$ cat config.mk
export PLATFORM = asap7
export DESIGN_NAME = serial_frame_rx
export DESIGN_NICKNAME = d
export VERILOG_FILES = /design/src/rtl/serial_frame_rx.sv
export SDC_FILE = /design/constraint.sdc
export NUM_CORES = 1
export LEC_CHECK = 0
export BUFFER_PORTS_ARGS = -buffer_cell BUFx2_ASAP7_75t_R
export CAP_MARGIN = 0
export CELL_PAD_IN_SITES_DETAIL_PLACEMENT = 0
export CELL_PAD_IN_SITES_GLOBAL_PLACEMENT = 2
export CORE_AREA = 1 1 9.2 9.4
export CORNER = BC
export CTS_CLUSTER_DIAMETER = 30
export DETAILED_ROUTE_END_ITERATION = 7
export DIE_AREA = 0 0 10.2 10.4
export PLACE_DENSITY_LB_ADDON = 0.1
export SYNTH_ARGS = -nofsm -noshare
export SYNTH_HDL_FRONTEND = slang
export SYNTH_SLANG_ARGS = --single-unit
export TNS_END_PERCENT = 100
$ cat constraint.sdc
# times in ps, capacitances in fF
create_clock -name clk -period 280 [get_ports clk]
set_input_delay 14 -clock clk [delete_from_list [all_inputs] [get_ports clk]]
set_output_delay 14 -clock clk [all_outputs]
set_load 2 [all_outputs]
$ cat src/rtl/serial_frame_rx.sv
// Serial frame receiver: start bit, WIDTH data bits LSB first, even parity, stop(0).
// Pulses data_valid per completed frame and counts error-free frames.
module serial_frame_rx #(
  parameter int WIDTH = 8,
  parameter int CNT_W = 8
) (
  input  logic             clk,
  input  logic             rst_n,
  input  logic             clear,
  input  logic             bit_valid,
  input  logic             bit_in,
  output logic [WIDTH-1:0] data_out,
  output logic             data_valid,
  output logic             parity_err,
  output logic             frame_err,
  output logic             busy,
  output logic [CNT_W-1:0] frame_count
);

  localparam int BCW = $clog2(WIDTH) + 1;

  typedef enum logic [1:0] {
    S_IDLE   = 2'd0,
    S_DATA   = 2'd1,
    S_PARITY = 2'd2,
    S_STOP   = 2'd3
  } state_t;

  state_t           r_state;
  state_t           w_next;
  logic [WIDTH-1:0] r_shift;
  logic [BCW-1:0]   r_bit_cnt;
  logic             r_parity_calc;
  logic [WIDTH-1:0] r_data_out;
  logic             r_data_valid;
  logic             r_parity_err;
  logic             r_frame_err;
  logic [CNT_W-1:0] r_frame_count;
  logic             w_last_data;

  assign w_last_data = (r_bit_cnt == BCW'(WIDTH - 1));

  always_ff @(posedge clk or negedge rst_n) begin
    if (!rst_n) begin
      r_state <= S_IDLE;
    end else if (clear) begin
      r_state <= S_IDLE;
    end else begin
      r_state <= w_next;
    end
  end

  always_comb begin
    w_next = r_state;
    if (bit_valid) begin
      case (r_state)
        S_IDLE:   if (bit_in) w_next = S_DATA;
        S_DATA:   if (w_last_data) w_next = S_PARITY;
        S_PARITY: w_next = S_STOP;
        S_STOP:   w_next = S_IDLE;
        default:  w_next = S_IDLE;
      endcase
    end
  end

  // Gated-off edges leave everything alone except the data_valid pulse, which drops.
  always_ff @(posedge clk or negedge rst_n) begin
    if (!rst_n) begin
      r_shift       <= '0;
      r_bit_cnt     <= '0;
      r_parity_calc <= 1'b0;
      r_data_out    <= '0;
      r_data_valid  <= 1'b0;
      r_parity_err  <= 1'b0;
      r_frame_err   <= 1'b0;
      r_frame_count <= '0;
    end else begin
      r_data_valid <= 1'b0;
      if (clear) begin
        r_bit_cnt     <= '0;
        r_frame_count <= '0;
      end else if (bit_valid) begin
        case (r_state)
          S_IDLE: begin
            if (bit_in) r_bit_cnt <= '0;
          end
          S_DATA: begin
            r_shift   <= {bit_in, r_shift[WIDTH-1:1]};
            r_bit_cnt <= r_bit_cnt + BCW'(1);
          end
          S_PARITY: begin
            r_parity_calc <= (^r_shift) ^ bit_in;
          end
          S_STOP: begin
            r_data_out   <= r_shift;
            r_parity_err <= r_parity_calc;
            r_frame_err  <= bit_in;
            r_data_valid <= 1'b1;
            if (!r_parity_calc && !bit_in) r_frame_count <= r_frame_count + CNT_W'(1);
          end
          default: ;
        endcase
      end
    end
  end

  assign data_out    = r_data_out;
  assign data_valid  = r_data_valid;
  assign parity_err  = r_parity_err;
  assign frame_err   = r_frame_err;
  assign busy        = (r_state != S_IDLE);
  assign frame_count = r_frame_count;

endmodule

==> impl_metrics.csv, run 1 <==
group,metric,value,unit
run_status,status,"finished, violations left",
run_status,violations,"hold timing",
sta,finalSetupViolCount,0,
clock_tree,clk_latency,38,ps
sta,rsz0062_at_grt,"no",
yosys,syn_avg_cell_area,0.147,um^2
setup_path,worstPathMaxFanout,8,
setup_path,startpoint_type,"flip-flop",
setup_path,r2r_setup_slack,51,ps
sta,slew_headroom,0.613,
yosys,async_reset_ff_frac,1.00,
routing,via_count,1631,
yosys,syn_inst,170,
layout,final_core_util,0.464,
sta,min_period,229,ps
yosys,yosys.cell_types.count,24,
setup_path,required,305,ps
die,die_x,10.2,um
sta,max_freq,4370,MHz
global_route,grt_usage,0.0516,
global_route,grt_pass1_wl,714,um
power,p_sw_frac,0.313,
global_route,grt_pass1_vias,1581,
yosys,yosys.area.top_type,"DFFASRHQNx1",
run,drv_cap,0,
yosys,synthTopCellsByCount,"DFFASRHQNx1 (34), INVx1 (30), AND3x1 (14), NAND2x1 (14), OA21x2 (11)",
sta,drv_slew,0,
layout,multi_input_area,10.3,um^2
sta,finalCritPeriodShare,0.818,
sta,final.setup_skew,3.50,ps
setup_path,crit_arrival,254,ps
clock_tree,clock_path_buffers,2,
setup_path,cp_common_cell,"OR5x1",
layout,antennaDiodeCount,0,
setup_path,cp_top_family,"simple AND/OR/NAND/NOR gates",
clock_tree,cts_tree,"built",
yosys,synth_seq_cells,34,
global_route,grt_max_degree,35,
clock_tree,clockRootBuffer,"BUFx2",
power,clockPowerShare,0.355,
power,p_comb_frac,0.227,
layout,syn2layout_area_growth,22.6,%
clock_tree,cts_sinks,34,
placed_design,dp_hpwl,301,um
setup_path,critPathSlowestCell,"DFFASRHQNx1",
routing,first_pass_iters,3,
global_route,overflow,0,
sta,fin_hold_ws,-0.0112,ps
setup_path,critPathKind,"flip-flop to flip-flop",
yosys,yosysSeqAreaShare,0.516,
power,total_power,373,uW
power,powerDensity,12200,nW/um^2
routing,post-route-drc-count,0,
routing,first_iter_violations,73,
routing,wl_per_cell,1.43,um
yosys,yosys_warnings,1,
layout,final_nets,238,
setup_path,timing.rr.start,"r_state[1]",
yosys,syn_area,25.0,um^2
routing,drt-total-wl,421,um
yosys,synth_most_common_cell,"DFFASRHQNx1",
setup_path,end_kind,"flip-flop",
die,placementRows,30,
setup_path,reg2regPathDepth,5,
routing,ant_nets,0,
layout,seq_area,12.9,um^2
routing,vias_per_cell,5.55,
setup_path,path_buf_inv,0,
setup_path,reg2reg_to,"frame_count[7]",
power,seqPwrFrac,0.418,
clock_tree,htreeDepth,2,
die,die-area,106,um^2
placed_design,place.gp.congestion,0.505,
yosys,synthDominantCellAreaShare,0.516,
placed_design,portBuffers,24,
die,coreArea,66.0,um^2
power,p_int,256,uW
worst_hold_path,hold_path_class,"input pin to async pin",
setup_path,critPathMaxStageDelay,65,ps
clock_tree,path_clk_slew,26,ps
clock_tree,numCtsBuffers,5,
power,ir_drop,0.00333,V
setup_path,crit_chain,"OR2x2, OR5x1, OR5x1, OAI21x1, AND3x2",
yosys,ys.flop_type,"DFFASRHQNx1",
die,ioPinCount,25,
die,start_util,0.378,
yosys,synth_area_leaders,"DFFASRHQNx1 (52%), INVx1 (5.3%), XNOR2x2 (5.1%)",
power,p_sw,117,uW
power,power.leakage,15.0,nW
sta,final.setup.tns,0,ps
die,die_y,10.4,um
sta,worstMarginPinSlew,124,ps
layout,drive_gt1_frac,0.299,
layout,fillers,385,
sta,finalHoldViolCount,1,
-- cell usage in the layout, fill, tap and decap left out --
cell type	n
NAND2x1	14
BUFx2	33
XNOR2x2	8
AOI21x1	7
AND3x1	14
DFFASRHQNx1	34
XNOR2x1	1
BUFx12	1
AO21x1	10
OR5x1	3
TIEHIx1	34
OR2x2	5
BUFx8	1
OAI21x1	5
XOR2x2	2
INVx4	1
INVx1	30
OA21x2	11
OR3x1	1
AO221x1	1
AND4x1	2
AND2x2	6
NOR2x1	7
AND3x2	1
OR4x1	1
OA211x2	1
-- cell families after synthesis --
logic type | after synthesis | synth area share
simple gates | 54 | 0.195
buf+inv | 35 | 0.0700
other cells | 1 | 0.00175
compound gates | 35 | 0.146
xor+xnor | 11 | 0.0712
flops | 34 | 0.516
-- power by group through the flow --
stage / Sequential, mW / Combinational (mW) / Clock [mW]
2_1_floorplan: 0.158 / 0.0720 / 0
3_3_place_gp: 0.160 / 0.0839 / 0
3_5_place_dp: 0.160 / 0.0843 / 0
4_1_cts: 0.156 / 0.0856 / 0.135
5_1_grt: 0.157 / 0.0886 / 0.139
6_report: 0.156 / 0.0847 / 0.133
-- flip-flops by register name, summed over array words and instances (netlist names) --
name	cells
r_parity_calc	1
data_out	8
frame_err	1
frame_count	8
r_shift	8
data_valid	1
r_state	2
parity_err	1
r_bit_cnt	4
-- metal layers --
layer	vias up	wire (um)	track usage
M1	633	-	-
M4	19	28	0.0193
M3	69	210	0.107
M7	-	0	0
M2	910	165	0.110
M6	0	0	0
M5	0	16	0.0165
-- metrics by stage --
stage | area, um^2 | hold WS [ps] | instances | setup WS (ps)
6_report | 30.6 | -0.0112 | 294 | 50.9
5_1_grt | 30.6 | 4.68 | 294 | 46.1
4_1_cts | 30.6 | 4.21 | 294 | 51.9
3_5_place_dp | 29.5 | 31.1 | 282 | 55.5
3_3_place_gp | 29.5 | 30.4 | 282 | 59.1
2_1_floorplan | 26.4 | -2.90 | 203 | 70.1
-- how the worst max path moves through the flow --
stage / start / end / slack [ps] / cells past startpoint
after global placement: r_state[1] / frame_count[7] / 59 / 5
final: r_state[1] / frame_count[7] / 51 / 5
after CTS: r_state[1] / frame_count[7] / 52 / 5
after detailed placement: r_state[1] / frame_count[7] / 56 / 5
after floorplan: r_state[1] / frame_count[7] / 70 / 6
after global routing: r_state[1] / frame_count[7] / 46 / 5
-- cell type report --
| class | instances | area share |
|---|---|---|
| sequential | 34 | 0.421 |
| tie | 34 | 0.0485 |
| clock buffer | 7 | 0.0252 |
| timing repair buffer | 28 | 0.0666 |
| multi-input combinational | 100 | 0.336 |
| tap | 60 | 0.0571 |
| clock inverter | 1 | 0.00285 |
| inverter | 30 | 0.0428 |
-- worst register-to-register path, stage by stage, from the launching register on --
cell and delay [ps]:
DFFASRHQNx1 65, OR2x2 25, OR5x1 45, OR5x1 48
OAI21x1 13, AND3x2 21
-- repair_timing --
item,CTS,global route
gates resized for setup,0,0
hold buffers,4,0
endpoints found under the hold margin,37,0
setup buffers,0,0
Note: power is estimated with default switching activity, not from simulation.
==> run 2: changes to the inputs <==
CORE_AREA = 1 1 9.6 9.8   (was 1 1 9.2 9.4)
DIE_AREA = 0 0 10.6 10.8   (was 0 0 10.2 10.4)
clock period = 180 ps   (was 280 ps; I/O delays follow)
==> impl_metrics.csv, run 2 (synthesis results as in run 1) <==
group,metric,value,unit
power,clockPowerShare,0.350,
layout,fillers,404,
setup_path,r2r_setup_slack,-5,ps
setup_path,cp_top_family,"simple AND/OR/NAND/NOR gates",
clock_tree,htreeDepth,2,
clock_tree,clk_latency,38,ps
power,p_sw,184,uW
setup_path,crit_arrival,210,ps
global_route,grt_pass1_vias,1635,
clock_tree,path_clk_slew,24,ps
die,ioPinCount,25,
sta,max_freq,5390,MHz
setup_path,cp_common_cell,"OR5x1",
routing,drt-total-wl,436,um
clock_tree,cts_tree,"built",
layout,final_cell_mix,"BUFx2 (35), DFFASRHQNx1 (34), TIEHIx1 (34)",
power,powerDensity,18700,nW/um^2
clock_tree,numCtsBuffers,5,
setup_path,end_kind,"flip-flop",
layout,syn2layout_area_growth,31.5,%
layout,antennaDiodeCount,0,
setup_path,path_buf_inv,0,
routing,vias_per_cell,5.09,
layout,layout_commonest_cell,"BUFx2",
global_route,grt_usage,0.0519,
routing,ant_nets,0,
setup_path,critPathKind,"flip-flop to flip-flop",
power,p_comb_frac,0.276,
layout,drive_gt1_frac,0.366,
sta,drv_slew,0,
power,power.leakage,17.5,nW
routing,routed.top_layer,"M5",
die,die_x,10.6,um
placed_design,place.gp.congestion,0.500,
routing,route.m4.wl,25,um
clock_tree,clock_path_buffers,2,
die,die-area,114,um^2
run_status,status,"finished, violations left",
layout,final_cell_area,32.9,um^2
global_route,overflow,0,
die,coreArea,73.7,um^2
clock_tree,cts_sinks,34,
sta,min_period,185,ps
placed_design,portBuffers,24,
routing,first_pass_iters,4,
placed_design,pre_cts_ws,-2.91,ps
clock_tree,clockRootBuffer,"BUFx2",
routing,m3_wirelength,204,um
setup_path,worstPathMaxFanout,4,
setup_path,critPathMaxStageDelay,45,ps
routing,via_count,1634,
setup_path,crit_chain,"OR2x2, OR5x1, OR5x1, OAI21x1, AND3x2",
power,total_power,614,uW
global_route,grt_pass1_wl,750,um
setup_path,startpoint_type,"flip-flop",
worst_hold_path,hold_path_class,"input pin to flip-flop",
placed_design,dp_hpwl,337,um
layout,seq_area,12.9,um^2
sta,rsz0062_at_grt,"yes",
sta,setup_ws,-5.39,ps
sta,slew_headroom,0.660,
routing,wl_m2,192,um
sta,final.setup_skew,2.92,ps
power,p_int,430,uW
die,die_y,10.8,um
routing,post-route-drc-count,0,
layout,multi_input_area,10.3,um^2
run_status,violations,"setup timing",
sta,finalCritPeriodShare,1.03,
run,drv_cap,0,
routing,first_iter_violations,16,
power,seqPwrFrac,0.374,
sta,finalHoldViolCount,0,
sta,worstMarginPinSlew,109,ps
setup_path,required,205,ps
power,p_sw_frac,0.300,
global_route,grt_max_degree,35,
layout,final_nets,261,
die,placementRows,32,
setup_path,critPathSlowestCell,"DFFASRHQNx1",
power,ir_drop,0.00424,V
placed_design,placed_cell_area,31.4,um^2
die,start_util,0.339,
routing,wl_per_cell,1.36,um
sta,finalSetupViolCount,2,
[run 2: cell types whose count changed in the layout (fill, tap and decap cells not counted)]
cell,change
BUFx12,+1
BUFx3,+20
BUFx8,-1
AND3x2,+1
BUFx6f,+1
BUFx2,+2
INVx3,+1
INVx4,-1
AND3x1,-1
[run 2: final cells by class]
class	instances	share of cell area
sequential	34	0.392
multi-input combinational	100	0.314
timing repair buffer	51	0.124
tap	64	0.0568
tie	34	0.0453
inverter	30	0.0399
clock buffer	7	0.0253
clock inverter	1	0.00222
[run 2: final timing paths]
path,startpoint,cells past startpoint,endpoint
min in group asynchronous,rst_n,3,frame_count[4]
min,clear,4,r_state[0]
min reg2reg,frame_err,2,frame_err
max reg2reg,r_state[1],5,frame_count[7]
max,r_state[1],5,frame_count[7]
max in group asynchronous,rst_n,4,frame_count[0]
[run 2: power groups by stage]
| stage | clock network (mW) | logic, mW | registers (mW) |
|---|---|---|---|
| 2_1_floorplan | 0 | 0.112 | 0.245 |
| 3_3_place_gp | 0 | 0.167 | 0.236 |
| 3_5_place_dp | 0 | 0.168 | 0.236 |
| 4_1_cts | 0.220 | 0.171 | 0.230 |
| 5_1_grt | 0.229 | 0.179 | 0.231 |
| 6_report | 0.215 | 0.170 | 0.229 |
[run 2: per-stage QoR]
| step | TNS [ps] | cells | util | hold slack, ps |
|---|---|---|---|---|
| after floorplan | -49.8 | 203 | - | -7.90 |
| after global placement | 0 | 306 | 0.426 | 25.2 |
| after detailed placement | -2.91 | 306 | 0.426 | 25.2 |
| after CTS | -5.76 | 320 | 0.445 | 0.378 |
| after global routing | -17.3 | 321 | 0.446 | 2.71 |
| final | -5.83 | 321 | 0.446 | 4.13 |
[run 2: layer usage]
metal  vias to the layer above  GRT usage
M1                         678          -
M2                         887      0.118
M3                          51     0.0990
M4                          18     0.0189
M5                           0     0.0189
M6                           0          0
M7                           -          0
[run 2: repair_timing]
| action | CTS | global route |
|---|---|---|
| pin swaps | 2 | 0 |
| gates resized for setup | 0 | 1 |
| setup endpoints to repair | 3 | 4 |
| hold endpoints to repair | 36 | 1 |
| hold buffers | 5 | 1 |
| setup buffers | 1 | 0 |
[run 2: worst min-delay path, cell delays in order]
cell and delay [ps]:
BUFx2 10, BUFx2 17, AO221x1 15, INVx1 5
==> run 3: changes to the inputs <==
CORE_AREA = 1 1 8.3 11.3   (was 1 1 9.6 9.8)
DIE_AREA = 0 0 9.3 12.3   (was 0 0 10.6 10.8)
==> impl_metrics.csv, run 3 (synthesis results as in run 1) <==
group,metric,value,unit
run_status,status,"finished, violations left",
run_status,violations,"setup timing",
routing,first_pass_iters,3,
global_route,grt_pass1_wl,770,um
setup_path,cp_common_cell,"OR5x1",
power,powerDensity,16800,nW/um^2
die,ioPinCount,25,
sta,slew_headroom,0.652,
routing,post-route-drc-count,0,
run,drv_cap,0,
clock_tree,clockRootBuffer,"BUFx2",
sta,final.setup_skew,2.93,ps
setup_path,critPathKind,"flip-flop to flip-flop",
routing,via_count,1751,
global_route,grt_usage,0.0522,
die,die_x,9.30,um
sta,rsz0062_at_grt,"yes",
setup_path,end_kind,"flip-flop",
setup_path,crit_chain,"OR2x2, OR5x1, OR5x1, OAI21x1, AND3x2",
clock_tree,numCtsBuffers,5,
sta,drv_slew,0,
setup_path,critPathMaxStageDelay,45,ps
global_route,overflow,0,
setup_path,critPathSlowestCell,"OR5x1",
routing,ant_nets,0,
global_route,grt_pass1_vias,1725,
layout,stdcell_count,332,
placed_design,dp_hpwl,335,um
placed_design,dp.cells,317,
sta,setup_ws,-3.57,ps
routing,drt-total-wl,443,um
sta,worstMarginPinSlew,111,ps
die,die_y,12.3,um
routing,wl_per_cell,1.33,um
sta,finalCritPeriodShare,1.02,
setup_path,crit_arrival,209,ps
die,placementRows,37,
layout,syn2layout_area_growth,31.7,%
power,ir_drop,0.00446,V
layout,antennaDiodeCount,0,
power,power.leakage,17.2,nW
setup_path,worstPathMaxFanout,4,
die,coreArea,72.3,um^2
clock_tree,cts_resized,0,
sta,min_period,184,ps
setup_path,cp_top_family,"simple AND/OR/NAND/NOR gates",
clock_tree,clk_latency,38,ps
die,die-area,114,um^2
sta,finalHoldViolCount,0,
routing,vias_per_cell,5.27,
sta,max_freq,5450,MHz
setup_path,path_buf_inv,0,
setup_path,startpoint_type,"flip-flop",
clock_tree,htreeDepth,2,
setup_path,reg2regPathDepth,5,
setup_path,cp_num_cells,5,
sta,finalSetupViolCount,1,
die,start_util,0.346,
global_route,grt_max_degree,35,
layout,final_cell_mix,"BUFx2 (37), DFFASRHQNx1 (34), TIEHIx1 (34)",
layout,final_nets,262,
setup_path,required,205,ps
placed_design,portBuffers,24,
layout,final_core_util,0.455,
placed_design,place.gp.congestion,0.515,
worst_hold_path,hold_path_class,"input pin to flip-flop",
worst_hold_path,holdPathStages,4,
clock_tree,cts_sinks,34,
clock_tree,path_clk_slew,23,ps
routing,first_iter_violations,27,
layout,fillers,404,
clock_tree,cts_tree,"built",
layout,drive_gt1_frac,0.364,
layout,layout_commonest_cell,"BUFx2",
clock_tree,clock_path_buffers,2,
==> run 3: changes by cell type in the layout (fill, tap and decap cells not counted), sizes merged <==
cell | before | now
BUF | 58 | 59
==> run 3: power by group <==
group | internal [mW] | switching (mW) | leakage, nW
sequential | 0.216 | 0.0135 | 3.68
combinational | 0.0991 | 0.0716 | 13.2
clock | 0.0546 | 0.0968 | 0.353
==> run 3: repair_timing <==
item,CTS,global route
hold buffers,5,1
hold endpoints to repair,36,1
cloned,0,0
endpoints found under the setup margin,2,3
pin swaps,1,0
setup buffers,1,0
==> run 3: final timing paths <==
kind / from / endpoint / slack [ps]
worst min register to register: frame_err / frame_err / 49
worst max register to register: r_state[1] / frame_count[7] / -4
worst min-delay path: clear / r_state[0] / 5
worst max-delay path: r_state[1] / frame_count[7] / -4
max in group asynchronous: rst_n / frame_count[3] / 120
min in group asynchronous: rst_n / frame_count[4] / 11
==> run 3: layer usage <==
metal	routed length [um]	track usage	vias up
M1	-	-	681
M2	171	0.105	991
M3	230	0.113	64
M4	29	0.0185	15
M5	12	0.0162	0
M6	0	0	0
M7	0	0	-
==> run 3: final cells by class <==
type	instances	area, um^2	area share
Sequential cell	34	12.9	0.392
Inverter	30	1.31	0.0399
Tap cell	74	2.16	0.0656
Multi-Input combinational cell	100	10.3	0.313
Timing Repair Buffer	52	4.17	0.127
Tie cell	34	1.49	0.0452
Clock buffer	7	0.510	0.0155
Clock inverter	1	0.0729	0.00222
==> run 3: tightest hold or removal path, cell delays in order <==
cell	delay [ps]
BUFx2	10
BUFx2	17
AO221x1	15
INVx1	5
==> run 3: stage by stage <==
stage | hold slack (ps) | TNS (ps) | total power [mW] | instance area [um^2] | worst slack [ps]
after floorplan | -7.90 | -49.8 | 0.357 | 26.4 | -23.4
after global placement | 25.1 | 0 | 0.403 | 31.8 | 1.61
after detailed placement | 25.8 | -0.551 | 0.405 | 31.8 | -0.551
after CTS | 0.656 | -3.19 | 0.556 | 32.8 | -3.19
after global routing | 4.25 | -8.62 | 0.574 | 32.9 | -5.59
final | 4.65 | -3.57 | 0.551 | 32.9 | -3.57
